## src/rtl/mem_arb_pkg.sv

```systemverilog
// Shared types and defaults for the two-port memory bus arbiter.
// Included by the arbiter top and its starvation counter.
package mem_arb_pkg;

  typedef enum logic [1:0] {
    OWN_NONE = 2'd0,
    OWN_CPU  = 2'd1,
    OWN_DMA  = 2'd2
  } owner_t;

  localparam int MAX_WAIT_DEFAULT = 4;

  typedef struct packed {
    logic       we;
    logic [7:0] addr;
    logic [7:0] wdata;
  } mem_req_t;

endpackage

```

## src/rtl/mem_arb_wait_counter.sv

```systemverilog
// Saturating DMA starvation counter; raises force-grant once the DMA port
// has been denied MAX_WAIT consecutive cycles.
module mem_arb_wait_counter
  import mem_arb_pkg::*;
#(
  parameter int MAX_WAIT = MAX_WAIT_DEFAULT,
  localparam int CW = $clog2(MAX_WAIT + 1)
) (
  input  logic i_clk,
  input  logic i_rstN,
  input  logic i_dmaReq,
  input  logic i_dmaGnt,
  output logic o_forceGrant
);

  logic [CW-1:0] r_waitCnt;

  // A dropped request or a grant restarts the count; otherwise count up and hold at the limit.
  always_ff @(posedge i_clk or negedge i_rstN) begin
    if (!i_rstN) begin
      r_waitCnt <= '0;
    end else if (!i_dmaReq || i_dmaGnt) begin
      r_waitCnt <= '0;
    end else if (r_waitCnt != CW'(MAX_WAIT)) begin
      r_waitCnt <= r_waitCnt + CW'(1);
    end
  end

  assign o_forceGrant = (r_waitCnt == CW'(MAX_WAIT));

endmodule

```

## src/rtl/mem_bus_arbiter.sv

```systemverilog
// CPU-priority arbiter sharing a single-port memory with a DMA port, with
// bounded DMA wait and registered one-cycle read return.
module mem_bus_arbiter
  import mem_arb_pkg::*;
#(
  parameter int MAX_WAIT = MAX_WAIT_DEFAULT
) (
  input  logic       clk,
  input  logic       reset,
  input  logic       cpu_req,
  input  logic       cpu_we,
  input  logic [7:0] cpu_addr,
  input  logic [7:0] cpu_wdata,
  output logic       cpu_gnt,
  output logic [7:0] cpu_rdata,
  output logic       cpu_rvalid,
  input  logic       dma_req,
  input  logic       dma_we,
  input  logic [7:0] dma_addr,
  input  logic [7:0] dma_wdata,
  output logic       dma_gnt,
  output logic [7:0] dma_rdata,
  output logic       dma_rvalid,
  output logic [7:0] mem_addr,
  output logic [7:0] mem_wdata,
  output logic       mem_we,
  input  logic [7:0] mem_rdata,
  output owner_t     owner
);

  logic     w_forceGrant;
  logic     w_cpuGnt;
  logic     w_dmaGnt;
  mem_req_t w_cpuReq;
  mem_req_t w_dmaReq;
  mem_req_t w_memReq;
  owner_t   w_nextOwner;
  owner_t   r_owner;
  logic     r_readPend;
  logic [7:0] r_cpuRdata;
  logic [7:0] r_dmaRdata;

  mem_arb_wait_counter #(.MAX_WAIT(MAX_WAIT)) u_waitCounter (
    .i_clk        (clk),
    .i_rstN       (reset),
    .i_dmaReq     (dma_req),
    .i_dmaGnt     (w_dmaGnt),
    .o_forceGrant (w_forceGrant)
  );

  // CPU wins contention unless the DMA port has waited its full budget.
  assign w_cpuGnt = reset & cpu_req & ~(dma_req & w_forceGrant);
  assign w_dmaGnt = reset & dma_req & (~cpu_req | w_forceGrant);

  assign w_cpuReq = '{we: cpu_we, addr: cpu_addr, wdata: cpu_wdata};
  assign w_dmaReq = '{we: dma_we, addr: dma_addr, wdata: dma_wdata};

  always_comb begin
    w_memReq    = '0;
    w_nextOwner = OWN_NONE;
    if (w_cpuGnt) begin
      w_memReq    = w_cpuReq;
      w_nextOwner = OWN_CPU;
    end else if (w_dmaGnt) begin
      w_memReq    = w_dmaReq;
      w_nextOwner = OWN_DMA;
    end
  end

  assign mem_addr  = w_memReq.addr;
  assign mem_wdata = w_memReq.wdata;
  assign mem_we    = w_memReq.we;

  // Read data is captured per port; owner plus the pending flag steer the rvalid pulse.
  always_ff @(posedge clk or negedge reset) begin
    if (!reset) begin
      r_owner    <= OWN_NONE;
      r_readPend <= 1'b0;
      r_cpuRdata <= '0;
      r_dmaRdata <= '0;
    end else begin
      r_owner    <= w_nextOwner;
      r_readPend <= (w_cpuGnt & ~cpu_we) | (w_dmaGnt & ~dma_we);
      if (w_cpuGnt && !cpu_we) r_cpuRdata <= mem_rdata;
      if (w_dmaGnt && !dma_we) r_dmaRdata <= mem_rdata;
    end
  end

  assign cpu_gnt    = w_cpuGnt;
  assign dma_gnt    = w_dmaGnt;
  assign cpu_rdata  = r_cpuRdata;
  assign dma_rdata  = r_dmaRdata;
  assign cpu_rvalid = r_readPend & (r_owner == OWN_CPU);
  assign dma_rvalid = r_readPend & (r_owner == OWN_DMA);
  assign owner      = r_owner;

endmodule

```

## config.mk

```make
export PLATFORM = ihp-sg13g2
export DESIGN_NAME = mem_bus_arbiter
export DESIGN_NICKNAME = d
export VERILOG_FILES = /design/src/rtl/mem_arb_pkg.sv /design/src/rtl/mem_arb_wait_counter.sv /design/src/rtl/mem_bus_arbiter.sv
export SDC_FILE = /design/constraint.sdc
export NUM_CORES = 1
export LEC_CHECK = 0
export BUFFER_PORTS_ARGS = -buffer_cell sg13g2_buf_4
export CORE_MARGIN = 20
export CORE_UTILIZATION = 40
export DETAILED_ROUTE_END_ITERATION = 10
export PLACE_DENSITY = 0.83
export SYNTH_ARGS = -nofsm -noshare
export SYNTH_HDL_FRONTEND = slang
export SYNTH_HIERARCHICAL = 1
export SYNTH_SLANG_ARGS = --single-unit
```

## constraint.sdc

```tcl
create_clock -name clk -period 1.9 [get_ports clk]
set_clock_uncertainty 0.2 [all_clocks]
set_input_delay 0.38 -clock clk [delete_from_list [all_inputs] [get_ports clk]]
set_output_delay 0.38 -clock clk [all_outputs]
set_load 0.05 [all_outputs]
```

==> results.json, run 1 <==
{
  "clockBufferDepth": 2,
  "nWellTaps": 0,
  "fin_setup_tns_ns": 0,
  "finalSetupViolCount": 0,
  "num_vias": 1159,
  "cts.hold.buffers_added": 0,
  "portBuffers": 84,
  "dr_wl_metal3_um": 3523,
  "synth.top_cell.area_share_pct": 51.30,
  "cp-start-kind": "register",
  "synth-simple-area-share_pct": 15.54,
  "firstDrtPassIters": 4,
  "synthTopCellsByArea": "dfrbpq_1, mux2_1, nand3_1, o21ai_1, inv_1",
  "slowest_delay_ns": 0.22,
  "ys.flop_type": "dfrbpq_1",
  "pre_cts_slack_ns": 0.1664,
  "required_ns": 1.32,
  "core_area_um2": 4899,
  "syn_area_um2": 2101,
  "critPathKind": "reg2out",
  "synth_compound_area_share_pct": 7.340,
  "metal2_length_um": 2615,
  "p_leak_nw": 129.0,
  "grt_usage_pct": 7.194,
  "post_drt_wl_per_cell_um": 29.04,
  "path_clk_slew_ns": 0.04,
  "ys_top_cells_by_count": "dfrbpq_1, inv_1, nand3_1",
  "final_hold_viol_count": 0,
  "wirelength_um": 6273,
  "finalMaxSlewViolations": 0,
  "start_util_pct": 42.89,
  "pwr_density_cell_nw_per_um2": 410.4,
  "syn2layout_area_growth_pct": 61.92,
  "min_path_cells": 1,
  "io_pins": 85,
  "cts-root-buf": "buf_4",
  "netlist_instances": 120,
  "muxShareOfSynthArea_pct": 13.82,
  "drive_above_1_share_pct": 45.37,
  "grt_pass1_wl_um": 9468,
  "cp.arrival_ns": 1.23,
  "rr_worst_depth": 5,
  "ctsHtreeMaxLevel": 2,
  "synth-xor-area-share_pct": 1.382,
  "grt_antenna_before_repair": 0,
  "synth.distinct_cells": 21,
  "synthesis.nets": 166,
  "ys_seq_elements": 22,
  "ys.warnings.count": 4,
  "dieHeight_um": 112.5,
  "clock.fmax_mhz": 553.1,
  "crit_chain": "nor3_2, nand2b_1, nand3_1, buf_2, o21ai_1, buf_4",
  "drc": 0,
  "wl_metal4_um": 134,
  "fin_nets": 262,
  "viasPerCell": 5.366,
  "finalCriticalPeriod_ns": 1.808,
  "place_hpwl_um": 5483,
  "die_area_um2": 12650,
  "r2r_setup_slack_ns": 0.59,
  "diodes": 0,
  "ir_worst_vdd_mv": 1.510,
  "grt_pass1_vias": 1256,
  "tightestPinTransition_ns": 0.2513,
  "placementRows": 18,
  "cap_violations": 0,
  "syn_avg_cell_area_um2": 17.51,
  "cts_tree": "built",
  "grt_max_degree": 9,
  "fanout_violations": 0,
  "crit_cells": 6,
  "cp_top_family": "simple AND/OR/NAND/NOR gates",
  "drtAntennaViolNets": 0,
  "setup_ws_ns": 0.09191,
  "relSlewSlack_pct": 89.98,
  "crit_buf_inv": 2,
  "hp-class": "reg2reg",
  "cts_buffers": 5,
  "overflow": 0,
  "insertion_delay_ns": 0.19,
  "cts_sinks": 22,
  "synth_top_area_cell": "dfrbpq_1",
  "first_iter_violations": 42,
  "post-route-period-util_pct": 95.16,
  "worstSetupEndpointType": "output pin",
  "critPathMaxFanout": 8,
  "yosysSeqAreaShare_pct": 51.30,
  "die_w_um": 112.5,
  "cpMaxStageDelayCell": "dfrbpq_1",
  "synth_comb_area_leader": "simple AND/OR/NAND/NOR gates",
  "synth.most_common_cell": "dfrbpq_1",
  "status": "finished, final reports clean",
  "rsz0062_at_grt": "false",
  "place.gp.congestion": 0.6316
}
==> power by group <==
part	switching, mW	internal [mW]
sequential	0.0327	0.724
combinational	0.248	0.188
clock	0.103	0.100
==> through the flow <==
stage	std cells	util, %	instance area, um2	power [mW]	hold WS, ns
global route	216	69.44	3402	1.440	0.1339
CTS	216	69.30	3395	1.403	0.1235
global placement	208	67.37	3300	1.189	0.09757
detailed placement	208	67.37	3300	1.199	0.1099
floorplan	120	-	2101	0.9951	0.08419
finish	216	69.44	3402	1.396	0.1242
==> cells in the final DEF, fill, tap and decap left out, drive strengths merged <==
cell    synthesis  routed
mux2           16      16
and4            1       1
nor3            3       3
dfrbpq         22      22
inv            22      24
and3            2       2
nor2            3       3
or2             1       1
and2            2       2
o21ai          17      17
nand3          18      18
buf             7     101
nand2b          2       2
xnor2           2       2
nand2           2       2
==> sequential cells by signal, indices dropped and copies added, names as in the netlist <==
signal and flops:
owner 2, dma_rdata 8, r_readPend 1, cpu_rdata 8, u_waitCounter/r_waitCnt 3
==> worst paths after layout <==
kind / from / to
max: u_waitCounter/r_waitCnt[1] / mem_addr[1]
min: dma_rdata[6] / dma_rdata[6]
min in group asynchronous: reset / cpu_rdata[7]
max reg2reg: u_waitCounter/r_waitCnt[1] / dma_rdata[3]
min reg2reg: dma_rdata[6] / dma_rdata[6]
max in group asynchronous: reset / cpu_rdata[1]
==> routing by layer <==
layer   up-vias  GRT usage, %  share of wire, %
Metal5        -             0                 0
Metal3       30         13.33                56
Metal1      606             -                 -
Metal2      523         15.51                42
Metal4        0        0.1547               2.1
==> timing repair <==
action,4_1_cts,5_1_grt
endpoints found under the setup margin,16,15
gates resized for setup,2,1
gates cloned,0,0
pin swaps,1,0
setup buffers,1,0
==> area by class of cell <==
type / instances / area (um2)
Clock inverter: 2 / 10.89
Sequential cell: 22 / 1078
Fill cell: 220 / 1497
Multi-Input combinational cell: 69 / 807.4
Inverter: 22 / 121.6
Timing Repair Buffer: 96 / 1312
Clock buffer: 5 / 72.58
==> logic make-up (layout without fill, tap and decap cells) <==
logic type	after synthesis	count (layout)
and+or+nand+nor	34	34
buffers and inverters	29	125
xor gates and xnor gates	2	2
muxes	16	16
DFF	22	22
AOI/OAI and AO/OA	17	17
Note: power is estimated with default switching activity, not from simulation.
==> run 2: changes to the inputs <==
CORE_UTILIZATION = 46   (was 40)
PLACE_DENSITY = 0.94   (was 0.83)
SYNTH_HIERARCHICAL = not set   (was 1)
==> run 2 against run 1 <==
  * Flip-flop and latch count is the same
  * Synthesized cell count shrank 0.83%
  * Setup slack lost 0.0014 ns
  * Routed wire length shrank 3.4%
  * Combinational power shrank 3%
  * Power shrank 5.5%
  * Count of clock-buffer cells in the layout is the same
  * Final area shrank 1.3%
  * Die area shrank 10%
  * Non-clock buffer count grew 1
  * Synthesized area shrank 2.6%
  * Global-route usage grew 0.50 points
  * Highest routed layer unchanged
==> results.json, run 2 <==
{
  "synth.top_cell.area_share_pct": 52.66,
  "relSlewSlack_pct": 90.36,
  "die_area_um2": 11380,
  "fanout_violations": 0,
  "p_clk_share_pct": 11.5,
  "p_sw_mw": 0.3666,
  "cp.arrival_ns": 1.23,
  "status": "finished, final reports clean",
  "ys_seq_elements": 22,
  "drive_above_1_share_pct": 43.58,
  "final_hold_viol_count": 0,
  "required_ns": 1.32,
  "fin_nets": 264,
  "cap_violations": 0,
  "post_drt_wl_per_cell_um": 27.79,
  "nWellTaps": 0,
  "die_w_um": 106.7,
  "drc": 0,
  "overflow": 0,
  "syn_area_um2": 2047,
  "ir_worst_vdd_mv": 1.014,
  "grt_pass1_wl_um": 8935,
  "syn2layout_area_growth_pct": 64.10,
  "r2r_setup_slack_ns": 0.53,
  "core_area_um2": 4006,
  "p_seq_share_pct": 56.5,
  "path_clk_slew_ns": 0.06,
  "swShare_pct": 27.77,
  "synthesis.nets": 165,
  "share_comb_of_total_power_pct": 32.0,
  "r2r_start": "u_waitCounter.r_waitCnt[0]",
  "grt_antenna_before_repair": 0,
  "synth-xor-area-share_pct": 1.418,
  "cts_buffers": 5,
  "placementRows": 16,
  "wirelength_um": 6059,
  "ys.flop_type": "dfrbpq_1",
  "place.gp.congestion": 0.6541,
  "portBuffers": 84,
  "clockBufferDepth": 2,
  "synth_top_area_cell": "dfrbpq_1",
  "cp-start-kind": "register",
  "finalSetupViolCount": 0,
  "critPathMaxFanout": 6,
  "grt_max_degree": 9,
  "setup_ws_ns": 0.09048,
  "cts_sinks": 22,
  "ys.warnings.count": 1,
  "worstSetupEndpointType": "output pin",
  "syn_avg_cell_area_um2": 17.20,
  "insertion_delay_ns": 0.19,
  "grt_pass1_vias": 1156,
  "io_pins": 85,
  "synth_compound_area_share_pct": 10.02,
  "muxShareOfSynthArea_pct": 14.18,
  "power.internal_mw": 0.9532,
  "ctsHtreeMaxLevel": 2,
  "rsz0062_at_grt": "false",
  "first_iter_violations": 44,
  "synth.most_common_cell": "dfrbpq_1",
  "finalCriticalPeriod_ns": 1.810,
  "num_vias": 1046,
  "endpoint": "mem_addr[4]",
  "synth-simple-area-share_pct": 12.50,
  "ys_top_cells_by_count": "dfrbpq_1, inv_1, nand2_1, o21ai_1, mux2_1",
  "rr_worst_depth": 5,
  "final_cell_mix": "buf_4, inv_1, dfrbpq_1, nand2_1, o21ai_1",
  "r2r-end": "cpu_rdata[6]",
  "finalMaxSlewViolations": 0,
  "critPathKind": "reg2out",
  "mostFrequentLayoutCell": "buf_4",
  "viasPerCell": 4.798,
  "pwr_density_cell_nw_per_um2": 393.0,
  "netlist_instances": 119,
  "finalPower_mw": 1.320,
  "dieHeight_um": 106.7,
  "place_hpwl_um": 5379,
  "cts-root-buf": "buf_2",
  "clock.fmax_mhz": 552.6,
  "synth.distinct_cells": 19,
  "start_util_pct": 51.09,
  "grt_usage_pct": 7.699,
  "firstDrtPassIters": 4,
  "drtAntennaViolNets": 0,
  "synthTopCellsByArea": "dfrbpq_1, mux2_1, o21ai_1, nand2_1, inv_1",
  "synth_comb_area_leader": "multiplexers",
  "diodes": 0,
  "yosysSeqAreaShare_pct": 52.66,
  "hp-class": "reg2reg",
  "cp-startpoint": "u_waitCounter.r_waitCnt[1]",
  "post-route-period-util_pct": 95.24,
  "cts_tree": "built",
  "pre_cts_slack_ns": 0.1120,
  "tightestPinTransition_ns": 0.2416,
  "p_leak_nw": 77.91,
  "fin_setup_tns_ns": 0
}
run 2: changes by cell type after synthesis, sizes merged, moves of 2 or more:
cell	delta
buf	-2
and2	-2
nor2b	+3
nand3	-17
nand2	+18
nor2	-2
o21ai	+3
a21oi	+2
run 2: repair_timing:
action,CTS,global route
setup endpoints to repair,12,0
gates resized for setup,0,0
setup buffers,2,0
hold buffers,0,0
run 2: critical path: stages, from the launching register on:
cell and delay (ns):
dfrbpq_1 0.24, nand2b_1 0.11, o21ai_1 0.12, nand3_1 0.10
buf_4 0.11, buf_1 0.11, o21ai_1 0.11, buf_4 0.16
run 2: worst min-delay path by stage:
| stage | start | end | slack, ns | depth (start not counted) |
|---|---|---|---|---|
| after global routing | dma_req | u_waitCounter.r_waitCnt[2] | 0.14 | 3 |
| final | dma_rdata[5] | dma_rdata[5] | 0.13 | 1 |
| after global placement | cpu_rdata[4] | cpu_rdata[4] | 0.11 | 1 |
| after detailed placement | cpu_rdata[4] | cpu_rdata[4] | 0.11 | 1 |
| after CTS | dma_rdata[5] | dma_rdata[5] | 0.13 | 1 |
| after floorplan | u_waitCounter.r_waitCnt[0] | u_waitCounter.r_waitCnt[0] | 0.10 | 1 |
run 2: metrics by stage:
step | util (%) | std cells | area, um2 | hold slack (ns)
3_3_place_gp | 81.88 | 209 | 3280 | 0.1113
4_1_cts | 83.83 | 218 | 3358 | 0.1325
2_1_floorplan | - | 119 | 2047 | 0.1047
5_1_grt | 83.83 | 218 | 3358 | 0.1383
3_5_place_dp | 81.88 | 209 | 3280 | 0.1121
6_report | 83.83 | 218 | 3358 | 0.1291
run 2: logic make-up (layout without fill, tap and decap cells):
| group | after synthesis | in the layout |
|---|---|---|
| and+or+nand+nor | 31 | 31 |
| buffers and inverters | 26 | 125 |
| AOI/OAI and AO/OA | 22 | 22 |
| DFF | 22 | 22 |
| muxes | 16 | 16 |
| xor gates and xnor gates | 2 | 2 |
run 2: cell type report:
class,count,area [um2]
Clock buffer,5,45.36
Clock inverter,2,10.89
Fill cell,137,647.7
Inverter,21,114.3
Multi-Input combinational cell,71,780.2
Sequential cell,22,1078
Timing Repair Buffer,97,1330
run 2: per-layer routing:
metal | GRT usage, % | share of wire (%) | vias to the layer above | wire length, um
Metal1 | - | - | 594 | -
Metal2 | 17.41 | 45 | 440 | 2717
Metal3 | 13.77 | 55 | 12 | 3313
Metal4 | 0 | 0.46 | 0 | 28
Metal5 | 0 | 0 | - | 0
run 2: power by group through the flow:
stage	Sequential, mW	Combinational (mW)	Clock [mW]
2_1_floorplan	0.865	0.110	0
3_3_place_gp	0.752	0.415	0
3_5_place_dp	0.757	0.422	0
4_1_cts	0.747	0.425	0.153
5_1_grt	0.750	0.441	0.168
6_report	0.746	0.422	0.152
==> run 3: changes to the inputs <==
PLACE_DENSITY = 0.86   (was 0.94)
==> run 3 against run 2 <==
  * Hold slack worse by 0.00088 ns
  * Clock power hardly changed
  * Cell count is 0.92% lower
  * Sequential power hardly changed
  * Power is 0.40% lower
  * Global-route usage is 0.13 points lower
  * Final area is 0.54% lower
  * Via count is 6.2% higher
  * Largest power group unchanged
==> results.json, run 3 (synthesis gave the netlist of run 2 again) <==
{
  "status": "finished, final reports clean",
  "drc": 0,
  "critPathKind": "in2out",
  "cts_buffers": 5,
  "fin_nets": 262,
  "insertion_delay_ns": 0.19,
  "place_hpwl_um": 5214,
  "grt_pass1_vias": 1150,
  "drive_above_1_share_pct": 44.44,
  "hp-class": "reg2reg",
  "final_hold_viol_count": 0,
  "grt_max_degree": 9,
  "die_w_um": 106.7,
  "first_iter_violations": 43,
  "cp-start-kind": "primary input",
  "cp.arrival_ns": 1.22,
  "top_layer": "Metal4",
  "cts_sinks": 22,
  "dieHeight_um": 106.7,
  "relSlewSlack_pct": 90.95,
  "fanout_violations": 0,
  "drtAntennaViolNets": 0,
  "grt_usage_pct": 7.567,
  "start_util_pct": 51.09,
  "dpl_cell_area_um2": 3268,
  "portBuffers": 84,
  "dr_wl_metal3_um": 3274,
  "ir_worst_vdd_mv": 1.880,
  "final_cell_mix": "buf_4, inv_1, dfrbpq_1, nand2_1, o21ai_1",
  "firstDrtPassIters": 4,
  "cts.hold.buffers_added": 0,
  "required_ns": 1.32,
  "die_area_um2": 11380,
  "critPathMaxFanout": 8,
  "grt_antenna_before_repair": 0,
  "fin_util_pct": 83.38,
  "slowest_delay_ns": 0.19,
  "io_pins": 85,
  "pwr_density_cell_nw_per_um2": 393.6,
  "final_area_um2": 3340,
  "cap_violations": 0,
  "mostFrequentLayoutCell": "buf_4",
  "wl_metal4_um": 89,
  "tightestPinTransition_ns": 0.2269,
  "n_fill_cell": 138,
  "metal2_length_um": 2539,
  "r2r_setup_slack_ns": 0.50,
  "ctsHtreeMaxLevel": 2,
  "clockBufferDepth": 2,
  "cts-root-buf": "buf_2",
  "crit_chain": "buf_4, nand2_1, a21oi_2, buf_1, nand2_1, o21ai_1, buf_4",
  "viasPerCell": 5.144,
  "grt_pass1_wl_um": 8748,
  "placementRows": 16,
  "clock.fmax_mhz": 556.7,
  "p_leak_nw": 79.58,
  "finalSetupViolCount": 0,
  "num_vias": 1111,
  "nWellTaps": 0,
  "cpMaxStageDelayCell": "buf_1",
  "wirelength_um": 5903,
  "post-route-period-util_pct": 94.54,
  "rsz0062_at_grt": "true",
  "cts_tree": "built",
  "place.gp.congestion": 0.6486,
  "core_area_um2": 4006,
  "path_clk_slew_ns": 0.06,
  "diodes": 0,
  "syn2layout_area_growth_pct": 63.21,
  "finalCriticalPeriod_ns": 1.796,
  "finalMaxSlewViolations": 0,
  "worstSetupEndpointType": "output pin",
  "post_drt_wl_per_cell_um": 27.33,
  "overflow": 0
}
run 3: changes by cell type in the layout (fill, tap and decap cells not counted), sizes merged:
cell / previous run / this run
buf: 102 / 100
run 3: report_power, final:
part / total [mW] / internal (mW) / switching (mW)
Sequential: 0.743 / 0.714 / 0.0287
Clock: 0.150 / 0.0558 / 0.0944
Combinational: 0.421 / 0.183 / 0.238
Total: 1.31 / 0.953 / 0.361
run 3: final timing paths:
path / startpoint / end / cells after the start
max: reset / mem_wdata[5] / 7
min: dma_rdata[6] / dma_rdata[6] / 1
max reg2reg: u_waitCounter.r_waitCnt[0] / cpu_rdata[6] / 5
min reg2reg: dma_rdata[6] / dma_rdata[6] / 1
max in group asynchronous: reset / cpu_rdata[1] / 2
min in group asynchronous: reset / dma_rdata[2] / 1
run 3: through the flow:
step | hold slack (ns) | std cells | setup TNS, ns | power (mW) | worst slack, ns
final | 0.1282 | 216 | 0 | 1.315 | 0.1038
after global routing | 0.1333 | 216 | -0.006197 | 1.362 | -0.003744
after CTS | 0.1318 | 214 | 0 | 1.321 | 0.02646
after detailed placement | 0.1121 | 207 | 0 | 1.175 | 0.1104
after global placement | 0.1121 | 207 | 0 | 1.167 | 0.1691
after floorplan | 0.1047 | 119 | 0 | 0.9751 | 0.08465
run 3: what timing repair did:
item,in CTS,in global routing
setup endpoints to repair,0,15
gates resized for setup,0,1
setup buffers,0,2
run 3: per-layer routing:
| metal | track usage, % | vias to the layer above |
|---|---|---|
| Metal1 | - | 590 |
| Metal2 | 16.80 | 504 |
| Metal3 | 13.77 | 17 |
| Metal4 | 0 | 0 |
| Metal5 | 0 | - |
run 3: worst max-delay path: cells and delay by family:
| kind | cells | cell delay [ns] |
|---|---|---|
| buffers and inverters | 3 | 0.43 |
| AO/OA/AOI/OAI | 2 | 0.21 |
| AND/OR/NAND/NOR | 2 | 0.18 |
run 3: cell type report:
| type | instances | area, um2 | share of cell area (%) |
|---|---|---|---|
| clock buffers | 5 | 45.36 | 1.358 |
| clock inverters | 2 | 10.89 | 0.3259 |
| inverters | 21 | 114.3 | 3.422 |
| multi-input cells | 71 | 780.2 | 23.36 |
| flip-flops and latches | 22 | 1080 | 32.32 |
| repair buffers | 95 | 1310 | 39.22 |
